### src/rtl/exc_status_queue.sv
// rtl/exc_status_queue.sv - rstatus exception classifier with FIFO buffering toward writeback
// Classifies ALU/multdiv exceptions into 3-bit codes, queues them, and hands them out by valid/ready.
module exc_status_queue #(
  parameter int DATA_WIDTH = 32,
  parameter int DEPTH      = 4,
  parameter int CNT_WIDTH  = 16
) (
  input  logic                  clock,
  input  logic                  reset,
  input  logic                  ex_valid,
  input  logic [4:0]            ex_opcode,
  input  logic [4:0]            ex_aluop,
  input  logic                  ex_ovf,
  input  logic                  md_done,
  input  logic                  md_is_div,
  input  logic                  md_exc,
  input  logic                  st_ready,
  input  logic                  clr,
  output logic                  st_valid,
  output logic [DATA_WIDTH-1:0] st_data,
  output logic                  stall,
  output logic [CNT_WIDTH-1:0]  exc_count,
  output logic                  drop_err
);

  localparam int AW  = $clog2(DEPTH);
  localparam int OW  = AW + 1;
  localparam int CW1 = CNT_WIDTH + 1;
  localparam logic [OW-1:0] DEPTH_C = OW'(DEPTH);

  logic [2:0]           mem_q [DEPTH];
  logic [2:0]           mem_d [DEPTH];
  logic [AW-1:0]        rd_ptr_q, rd_ptr_d;
  logic [AW-1:0]        wr_ptr_q, wr_ptr_d;
  logic [OW-1:0]        occ_q, occ_d;
  logic [CNT_WIDTH-1:0] cnt_q, cnt_d;
  logic                 drop_q, drop_d;

  logic                 alu_hit, md_hit;
  logic [2:0]           alu_code, md_code;
  logic                 p0_v, p1_v;
  logic [2:0]           p0_code, p1_code;
  logic                 pop;
  logic [OW-1:0]        cap;
  logic                 acc0, acc1, dropped;
  logic [1:0]           n_acc;
  logic [CW1-1:0]       cnt_sum;

  always_comb begin
    alu_code = 3'd0;
    if (ex_opcode == 5'b00101)
      alu_code = 3'd2;
    else if (ex_opcode == 5'b00000 && ex_aluop == 5'b00000)
      alu_code = 3'd1;
    else if (ex_opcode == 5'b00000 && ex_aluop == 5'b00001)
      alu_code = 3'd3;
    alu_hit = ex_valid & ex_ovf & (alu_code != 3'd0);
    md_hit  = md_done & md_exc;
    md_code = md_is_div ? 3'd5 : 3'd4;
  end

  // Multdiv result belongs to the older instruction, so it takes the first slot.
  always_comb begin
    p0_v    = md_hit | alu_hit;
    p0_code = md_hit ? md_code : alu_code;
    p1_v    = md_hit & alu_hit;
    p1_code = alu_code;
  end

  always_comb begin
    pop     = st_valid & st_ready;
    cap     = DEPTH_C - occ_q + OW'(pop);
    acc0    = p0_v & (cap >= OW'(1));
    acc1    = p1_v & (cap >= OW'(2));
    n_acc   = 2'(acc0) + 2'(acc1);
    dropped = (p0_v & ~acc0) | (p1_v & ~acc1);
  end

  always_comb begin
    mem_d = mem_q;
    if (acc0)
      mem_d[wr_ptr_q] = p0_code;
    if (acc1)
      mem_d[wr_ptr_q + AW'(1)] = p1_code;
    wr_ptr_d = wr_ptr_q + AW'(n_acc);
    rd_ptr_d = rd_ptr_q + AW'(pop);
    occ_d    = occ_q + OW'(n_acc) - OW'(pop);

    cnt_sum  = {1'b0, cnt_q} + CW1'(n_acc);
    cnt_d    = cnt_sum[CNT_WIDTH] ? {CNT_WIDTH{1'b1}} : cnt_sum[CNT_WIDTH-1:0];
    drop_d   = drop_q | dropped;
    // Clear wins over anything counted or dropped in the same cycle.
    if (clr) begin
      cnt_d  = '0;
      drop_d = 1'b0;
    end
  end

  always_ff @(posedge clock) begin
    if (reset) begin
      for (int i = 0; i < DEPTH; i++)
        mem_q[i] <= 3'd0;
      rd_ptr_q <= '0;
      wr_ptr_q <= '0;
      occ_q    <= '0;
      cnt_q    <= '0;
      drop_q   <= 1'b0;
    end else begin
      mem_q    <= mem_d;
      rd_ptr_q <= rd_ptr_d;
      wr_ptr_q <= wr_ptr_d;
      occ_q    <= occ_d;
      cnt_q    <= cnt_d;
      drop_q   <= drop_d;
    end
  end

  always_comb begin
    st_valid  = (occ_q != '0);
    st_data   = st_valid ? {{(DATA_WIDTH-3){1'b0}}, mem_q[rd_ptr_q]} : '0;
    stall     = (DEPTH_C - occ_q) < OW'(2);
    exc_count = cnt_q;
    drop_err  = drop_q;
  end

endmodule

### config.mk
export PLATFORM = asap7
export DESIGN_NAME = exc_status_queue
export DESIGN_NICKNAME = d
export VERILOG_FILES = /design/src/rtl/exc_status_queue.sv
export SDC_FILE = /design/constraint.sdc
export NUM_CORES = 1
export LEC_CHECK = 0
export ABC_CLOCK_PERIOD_IN_PS = 750
export BUFFER_PORTS_ARGS = -buffer_cell BUFx2_ASAP7_75t_R
export CAP_MARGIN = 30
export CORE_UTILIZATION = 50
export CORNER = BC
export DETAILED_ROUTE_END_ITERATION = 8
export GPL_TIMING_DRIVEN = 0
export PLACE_DENSITY_LB_ADDON = 0.25
export SYNTH_ARGS = -nofsm -noshare
export SYNTH_HDL_FRONTEND = slang
export SYNTH_SLANG_ARGS = --single-unit
export TNS_END_PERCENT = 10
### constraint.sdc
# times in ps, capacitances in fF
create_clock -name clock -period 750 [get_ports clock]
set_input_delay 37.5 -clock clock [delete_from_list [all_inputs] [get_ports clock]]
set_output_delay 37.5 -clock clock [all_outputs]
set_load 5 [all_outputs]
==> results of run 1 <==
final cells by class:
type	count	area, µm²	area share (%)
tie	29	1.27	2.93
clock buffer	7	0.671	1.55
sequential	36	10.5	24.2
inverter	40	1.76	4.07
clock inverter	1	0.0729	0.168
multi-input combinational	196	21.6	49.8
tap	62	1.81	4.18
buffer	37	2.81	6.50
timing repair buffer	39	2.84	6.57
state kept, by name (all words and copies together), names as in the netlist:
signal / flops
exc_count: 16
occ_q: 3
wr_ptr_q: 2
drop_err: 1
mem_q: 12
rd_ptr_q: 2
cell usage in the layout, fill, tap and decap left out, types with 2 or more instances in the layout:
| cell type | n |
|---|---|
| OR5x1 | 6 |
| TIELOx1 | 29 |
| FAx1 | 2 |
| NOR2x1 | 12 |
| AND3x1 | 11 |
| DFFHQNx1 | 36 |
| OR4x2 | 5 |
| AOI21x1 | 8 |
| OR4x1 | 3 |
| NAND2x1 | 20 |
| AND4x1 | 5 |
| XNOR2x2 | 16 |
| AO21x1 | 9 |
| OA211x2 | 11 |
| OA21x2 | 29 |
| OR2x2 | 4 |
| NOR3x1 | 5 |
| INVx1 | 39 |
| AND2x2 | 9 |
| OR3x1 | 19 |
| BUFx2 | 80 |
| OAI21x1 | 8 |
| AND5x1 | 3 |
path summary, 6_finish.rpt:
kind	startpoint	to	slack, ps	depth (start not counted)
hold / removal	reset	mem_q[4]$_SDFF_PP0_	14	2
hold reg to reg	exc_count[15]$_SDFF_PP0_	exc_count[15]$_SDFF_PP0_	42	1
setup reg to reg	occ_q[2]$_SDFF_PP0_	exc_count[14]$_SDFF_PP0_	436	10
setup / recovery	occ_q[2]$_SDFF_PP0_	exc_count[14]$_SDFF_PP0_	436	10
where the power goes:
| group | internal (mW) | switching (mW) | leakage [nW] | total, mW |
|---|---|---|---|---|
| clock network | 0.0205 | 0.0260 | 0.538 | 0.0464 |
| logic | 0.0435 | 0.0492 | 21.9 | 0.0927 |
| registers | 0.0798 | 0.00583 | 5.92 | 0.0856 |
through the flow:
step	instances	area [µm²]
after floorplan	338	37.9
after global placement	439	42.6
after detailed placement	439	42.6
after CTS	447	43.3
after global routing	447	43.3
final	447	43.3
cell families after synthesis:
family,after synthesis
and+or+nand+nor,105
adders and majority gates,2
other,1
AOI/OAI and AO/OA,71
DFF,36
buffers and inverters,77
xor gates and xnor gates,18
critical path: stages, from the launching register on:
cell	delay [ps]
DFFHQNx1	56
INVx1	19
OR4x1	33
AND5x1	35
OR3x1	29
FAx1	23
INVx1	14
OR4x1	32
OR5x1	38
XNOR2x1	10
OA21x2	16
per-layer routing:
| layer | global-route usage, % | vias up |
|---|---|---|
| M7 | 0 | - |
| M6 | 0 | 0 |
| M5 | 3.31 | 0 |
| M4 | 2.70 | 48 |
| M3 | 14.9 | 150 |
| M2 | 17.4 | 1460 |
| M1 | - | 1147 |
==> impl_metrics.yaml, run 1 <==
synth:
  seq_area_frac_synth_pct: 28.6
  yosys-top-cells-area: "DFFHQNx1 (29%), OA21x2 (8.1%), XNOR2x2 (7.0%), BUFx2 (7.0%), NAND2x1 (4.8%)"
  ys_ff_latch: 36
  netlist_instances: 310
  synth_flop_cell: "DFFHQNx1"
  synth_xor_area_share_pct: 7.91
  synth-compound-area-share_pct: 21.3
  yosys.cell_types.count: 37
  syn_avg_cell_area_um2: 0.118
  yosys.area_share.simple_pct: 28.5
  async_flop_share_pct: 0
  synth_top_area_share_pct: 28.6
  synth_most_common_cell: "INVx1"
  synth_comb_area_leader: "simple AND/OR/NAND/NOR gates"
  syn_area_um2: 36.7
  synth_adder_area_share_pct: 1.11
  synth_common_cells: "INVx1 (39), DFFHQNx1 (36), BUFx2 (35), OA21x2 (29), NAND2x1 (20)"
  synth_top_area_cell: "DFFHQNx1"
  ys_warn_count: 1
detailed_routing:
  vias_per_cell: 6.28
  vias: 2805
  drc: 0
  ant_nets: 0
  wl_per_cell_um: 1.56
  drt_iter0_markers: 64
  wl_um: 699
  drtPass1Iterations: 4
  top_layer_used: "M5"
  wl_m3_um: 319
  wirelength_m2_um: 268
  wl_m4_um: 70
sta:
  fmaxAchievable_mhz: 3190
  fin_hold_ws_ps: 14.5
  timing.final.max_slew_violations: 0
  rsz0062_at_grt: "no"
  fin_crit_ps: 314
  setup_viol: 0
  fin_setup_tns_ps: 0
  clock_skew_ps: 3.64
  timing.final.ws_setup_ps: 436
  tightestPinTransition_ps: 50.3
  period_share_pct: 41.8
  relSlewSlack_pct: 84.3
  hold_violations: 0
hold_path:
  hp-class: "input port to flip-flop"
clock_tree:
  cts_setup_buffers: 0
  cts_buffer_depth: 2
  cts_resized: 0
  worstSkewPairLatency_ps: 39
  tritoncts: "done"
  numCtsBuffers: 5
  cts_root_buf: "BUFx2"
  htree_levels: 2
  clock-sinks: 36
  clk_pin_slew_worst_paths_ps: 27
  hold_buffers: 0
cells_and_area:
  nets: 405
  syn_to_final_growth_pct: 18.0
  drive_above_1_share_pct: 42.6
  num_antenna_cells: 0
  postLayoutCoreUtil_pct: 60.6
  fill_cells: 449
pwr:
  fin_total_pwr_mw: 0.225
  ir_worst_vdd_mv: 1.49
  powerDensity_mw_per_mm2: 5190
  p_leak_nw: 28.4
die:
  die_x_um: 10.6
  initial_utilization_pct: 51.4
  ios: 70
  rows: 31
  core_um2: 71.4
  die-area_um2: 112
  die_y_um: 10.6
worst_setup_path:
  cp_data_arrival_time_ps: 346
  cp-end-kind: "flip-flop"
  cp_max_fo: 7
  crit_required_ps: 782
  start_kind: "flip-flop"
  crit_type: "flip-flop to flip-flop"
global_routing:
  first_global_vias: 2677
  gr-total-overflow: 0
  grt_pass1_wl_um: 1150
  grt_max_degree: 12
  grt_use_total_pct: 7.83
place:
  place_congestion: 0.545
  dp_slack_ps: 428
  portBuffers: 39
  hpwl_um: 565
run:
  maxCapViolCount: 0
status:
  outcome: "finished clean"
No activity file was read; power rests on OpenSTA's default activity.
==> run 2: changes to the inputs <==
Settings changed: ABC_CLOCK_PERIOD_IN_PS 750 to 310.
Clock period 750 ps to 310 ps, I/O delays scaled along.
==> run 2 against run 1 <==
Compared with the run above:
- die area stayed put
- wire length is 0.86% higher
- clock skew shrank 0.20 ps
- largest power group unchanged
- clock power grew 140%
- combinational power grew to 2.5 times the previous value
==> impl_metrics.yaml, run 2 (same netlist as run 1, synthesis figures left out) <==
status:
  outcome: "finished clean"
place:
  dp.cells: 439
  hpwl_um: 565
  portBuffers: 39
  place_congestion: 0.545
  placed_cell_area_um2: 42.6
detailed_routing:
  vias: 2852
  wl_per_cell_um: 1.56
  drc: 0
  drtPass1Iterations: 3
  ant_nets: 0
  drt_iter0_markers: 33
  wl_um: 705
  vias_per_cell: 6.32
clock_tree:
  cts_root_buf: "BUFx2"
  htree_levels: 2
  clk_pin_slew_worst_paths_ps: 27
  worstSkewPairLatency_ps: 39
  cts_buffer_depth: 2
  numCtsBuffers: 5
  tritoncts: "done"
  clock-sinks: 36
sta:
  hold_violations: 0
  setup_viol: 0
  fin_crit_ps: 298
  rsz0062_at_grt: "no"
  clock_skew_ps: 3.44
  timing.final.max_slew_violations: 0
  period_share_pct: 96.2
  relSlewSlack_pct: 84.4
  fmaxAchievable_mhz: 3350
  tightestPinTransition_ps: 50.0
worst_setup_path:
  cp_data_arrival_time_ps: 330
  cp-end-kind: "flip-flop"
  crit_family: "simple AND/OR/NAND/NOR gates"
  slowest_delay_ps: 50
  crit_buf_inv: 2
  reg2reg_slack_ps: 12
  crit_slowest_cell: "DFFHQNx2"
  start_kind: "flip-flop"
  path_cells: "INVx1, OR4x1, AND5x2, OR3x1, FAx1, INVx1, OR4x1, OR5x1, XNOR2x1, OA21x2"
  crit_required_ps: 342
  cp_max_fo: 7
  crit_type: "flip-flop to flip-flop"
cells_and_area:
  syn_to_final_growth_pct: 19.5
  nets: 409
  drive_above_1_share_pct: 44.2
  fill_cells: 446
  final_area_um2: 43.8
  layout.cells.non_filler: 451
  layout_commonest_cell: "BUFx2"
  largest_reg_flops: 16
  num_antenna_cells: 0
  layout_common_cells: "BUFx2 (82), INVx1 (38), DFFHQNx1 (34), OA21x2 (29), TIELOx1 (29)"
pwr:
  p_leak_nw: 28.8
  fin_total_pwr_mw: 0.554
  powerDensity_mw_per_mm2: 12600
  ir_worst_vdd_mv: 3.57
die:
  initial_utilization_pct: 51.4
  rows: 31
  die_x_um: 10.6
  ios: 70
  core_um2: 71.4
  die_y_um: 10.6
  die-area_um2: 112
global_routing:
  grt_pass1_wl_um: 1150
  grt_use_total_pct: 7.80
  grt_max_degree: 12
  first_global_vias: 2681
  gr-total-overflow: 0
run:
  maxCapViolCount: 0
hold_path:
  hp-class: "input port to flip-flop"
[run 2: cell types whose count changed in the layout (fill, tap and decap cells not counted), moves of 2 or more]
| cell | change |
|---|---|
| DFFHQNx1 | -2 |
| BUFx2 | +2 |
| BUFx3 | +2 |
| DFFHQNx2 | +2 |
[run 2: power breakdown]
| group | internal (mW) | leakage (nW) | switching, mW |
|---|---|---|---|
| logic | 0.110 | 22.3 | 0.123 |
| registers | 0.194 | 6.00 | 0.0130 |
| clock network | 0.0495 | 0.538 | 0.0638 |
[run 2: path summary, 6_finish.rpt]
check,start,endpoint,cells past startpoint
setup / recovery,occ_q[2]$_SDFF_PP0_,exc_count[14]$_SDFF_PP0_,10
setup reg to reg,occ_q[2]$_SDFF_PP0_,exc_count[14]$_SDFF_PP0_,10
hold / removal,ex_aluop[0],mem_q[4]$_SDFF_PP0_,4
hold reg to reg,exc_count[15]$_SDFF_PP0_,exc_count[15]$_SDFF_PP0_,1
[run 2: through the flow]
stage	utilization [%]	TNS, ps	hold WS, ps	setup slack [ps]
final	61.4	0	2.63	11.7
after global routing	61.4	0	2.71	2.80
after CTS	60.9	0	3.15	0.463
after global placement	59.6	-2.81	36.1	-2.81
after detailed placement	59.6	-3.02	36.7	-3.02
after floorplan	-	0	26.7	17.3
[run 2: metal layers]
metal	vias to the layer above	part of all wire (%)	track usage [%]	wire length [µm]
M1	1156	-	-	-
M2	1491	38	17.5	271
M3	159	46	14.7	324
M4	46	9.5	2.63	67
M5	0	5.8	3.31	41
M6	0	0	0	0
M7	-	0	0	0
[run 2: final cells by class]
cell class,instances,area [µm²],share of cell area [%]
clock inverters,1,0.0729,0.166
repair buffers,43,3.16,7.22
clock buffers,7,0.671,1.53
multi-input cells,196,21.7,49.6
inverters,40,1.78,4.06
flip-flops and latches,36,10.5,24.0
well taps,62,1.81,4.12
tie cells,29,1.27,2.89
plain buffers,37,2.81,6.42
[run 2: worst reg2reg max path: stages, from the launching register on]
cell	delay, ps
DFFHQNx2	50
INVx1	15
OR4x1	34
AND5x2	32
OR3x1	27
FAx1	23
INVx1	14
OR4x1	32
OR5x1	38
XNOR2x1	10
OA21x2	16
[run 2: repair_timing]
action	4_1_cts	5_1_grt
gates resized for setup	1	3
setup buffers	0	2
hold endpoints to repair	8	0
setup endpoints to repair	1	1
hold buffers	2	0
==> run 3: changes to the inputs <==
Settings changed: CORE_UTILIZATION 50 to 55.
==> run 3 against run 2 <==
Compared with the run above:
- register-to-register slack worse by 7 ps
- combinational power is 2% lower
- flip-flop and latch count stayed put
- hold slack better by 1.0 ps
- final cell count is 1.1% lower
- non-clock buffer count is 1 lower
- largest power group unchanged
- largest cell class unchanged
- via count is 0.63% lower
==> impl_metrics.yaml, run 3 (same netlist as run 1, synthesis figures left out) <==
clock_tree:
  worstSkewPairLatency_ps: 40
  cts_root_buf: "BUFx2"
  clk_pin_slew_worst_paths_ps: 26
  clock-sinks: 36
  numCtsBuffers: 5
  cts_buffer_depth: 2
  tritoncts: "done"
  htree_levels: 2
worst_setup_path:
  worst-r2r-cell-count: 10
  start_kind: "flip-flop"
  cp-end-kind: "flip-flop"
  cp_data_arrival_time_ps: 337
  cp_max_fo: 7
  reg2reg_slack_ps: 5
  crit_type: "flip-flop to flip-flop"
  crit_required_ps: 342
  r2r-end: "exc_count[14]$_SDFF_PP0_"
  timing.rr.start: "occ_q[2]$_SDFF_PP0_"
global_routing:
  gr-total-overflow: 0
  grt_use_total_pct: 8.63
  grt_max_degree: 12
  first_global_vias: 2701
  grt_pass1_wl_um: 1150
pwr:
  ir_worst_vdd_mv: 3.22
  powerDensity_mw_per_mm2: 13100
  p_leak_nw: 28.9
sta:
  fin_setup_tns_ps: 0
  hold_violations: 0
  setup_viol: 0
  fin_crit_ps: 305
  fmaxAchievable_mhz: 3280
  relSlewSlack_pct: 84.3
  timing.final.max_slew_violations: 0
  period_share_pct: 98.4
  timing.final.ws_setup_ps: 4.88
  tightestPinTransition_ps: 50.2
  clock_skew_ps: 3.47
die:
  die-area_um2: 103
  initial_utilization_pct: 57.8
  rows: 29
  ios: 70
  die_x_um: 10.2
  core_um2: 63.4
  die_y_um: 10.2
place:
  hpwl_um: 560
  place_congestion: 0.530
  portBuffers: 39
  dp_slack_ps: -1.20
detailed_routing:
  ant_nets: 0
  drc: 0
  drt_iter0_markers: 62
  wl_per_cell_um: 1.59
  vias_per_cell: 6.35
  wl_um: 707
  drtPass1Iterations: 4
  vias: 2834
hold_path:
  hp-class: "input port to flip-flop"
  min_to: "mem_q[4]$_SDFF_PP0_"
  hold_depth: 4
  hp-start: "ex_aluop[0]"
run:
  maxCapViolCount: 0
cells_and_area:
  fill_cells: 380
  nets: 408
  drive_above_1_share_pct: 43.6
  syn_to_final_growth_pct: 19.6
  layout_common_cells: "BUFx2 (82), INVx1 (39), DFFHQNx1 (35), OA21x2 (29), TIELOx1 (29)"
  largest_reg_flops: 16
  postLayoutCoreUtil_pct: 69.1
  num_antenna_cells: 0
  layout_commonest_cell: "BUFx2"
status:
  outcome: "finished clean"
[run 3: cell count changes in the layout (fill, tap and decap cells not counted)]
cell,delta
BUFx24,+1
BUFx4f,+1
INVx3,-1
BUFx3,-1
DFFHQNx1,+1
INVx1,+1
BUFx12,-1
DFFHQNx2,-1
INVx2,-1
[run 3: through the flow]
stage	area, µm²	hold slack, ps	std cells	total power [mW]
2_1_floorplan	37.9	26.7	338	0.406
3_3_place_gp	42.4	35.6	435	0.437
3_5_place_dp	42.4	36.1	435	0.440
4_1_cts	43.6	2.90	445	0.575
5_1_grt	43.9	2.55	446	0.593
6_report	43.9	3.62	446	0.576
[run 3: final cells by class]
type,instances,area [µm²],area share (%)
tap,58,1.69,3.86
buffer,37,2.81,6.42
sequential,36,10.5,24.0
tie,29,1.27,2.89
inverter,40,1.76,4.02
timing repair buffer,42,3.08,7.01
multi-input combinational,196,21.7,49.6
clock buffer,8,0.991,2.26
[run 3: power breakdown]
| part | leakage, nW | switching (mW) | internal (mW) | total [mW] |
|---|---|---|---|---|
| clock | 0.805 | 0.0626 | 0.0764 | 0.139 |
| combinational | 22.2 | 0.122 | 0.107 | 0.230 |
| sequential | 5.96 | 0.0137 | 0.194 | 0.207 |
[run 3: how the worst max path moves through the flow]
stage / startpoint / to / slack [ps] / cells past startpoint
2_1_floorplan: occ_q[2]$_SDFF_PP0_ / exc_count[14]$_SDFF_PP0_ / 17 / 10
3_3_place_gp: occ_q[2]$_SDFF_PP0_ / exc_count[14]$_SDFF_PP0_ / -0.1 / 10
3_5_place_dp: occ_q[2]$_SDFF_PP0_ / exc_count[14]$_SDFF_PP0_ / -1 / 10
4_1_cts: occ_q[1]$_SDFF_PP0_ / exc_count[14]$_SDFF_PP0_ / 2 / 10
5_1_grt: occ_q[2]$_SDFF_PP0_ / exc_count[14]$_SDFF_PP0_ / -1 / 10
6_report: occ_q[2]$_SDFF_PP0_ / exc_count[14]$_SDFF_PP0_ / 5 / 10
[run 3: critical path, cell delays in order, from the launching register on]
cell	delay [ps]
DFFHQNx2	54
INVx1	17
OR4x1	34
AND5x2	31
OR3x1	26
FAx1	23
INVx1	13
OR4x1	32
OR5x1	38
XNOR2x1	10
OA21x2	16
[run 3: layer usage]
| metal | global-route usage (%) | wire length [µm] | up-vias |
|---|---|---|---|
| M2 | 18.9 | 267 | 1454 |
| M5 | 3.90 | 43 | 0 |
| M6 | 0 | 0 | 0 |
| M3 | 15.9 | 315 | 180 |
| M1 | - | - | 1154 |
| M4 | 3.79 | 80 | 46 |
| M7 | 0 | 0 | - |
[run 3: what timing repair did]
action                                  4_1_cts  5_1_grt
endpoints found under the hold margin         7        0
hold buffers                                  2        0
resized for setup                             1        1
setup buffers                                 0        1
endpoints found under the setup margin        1        1
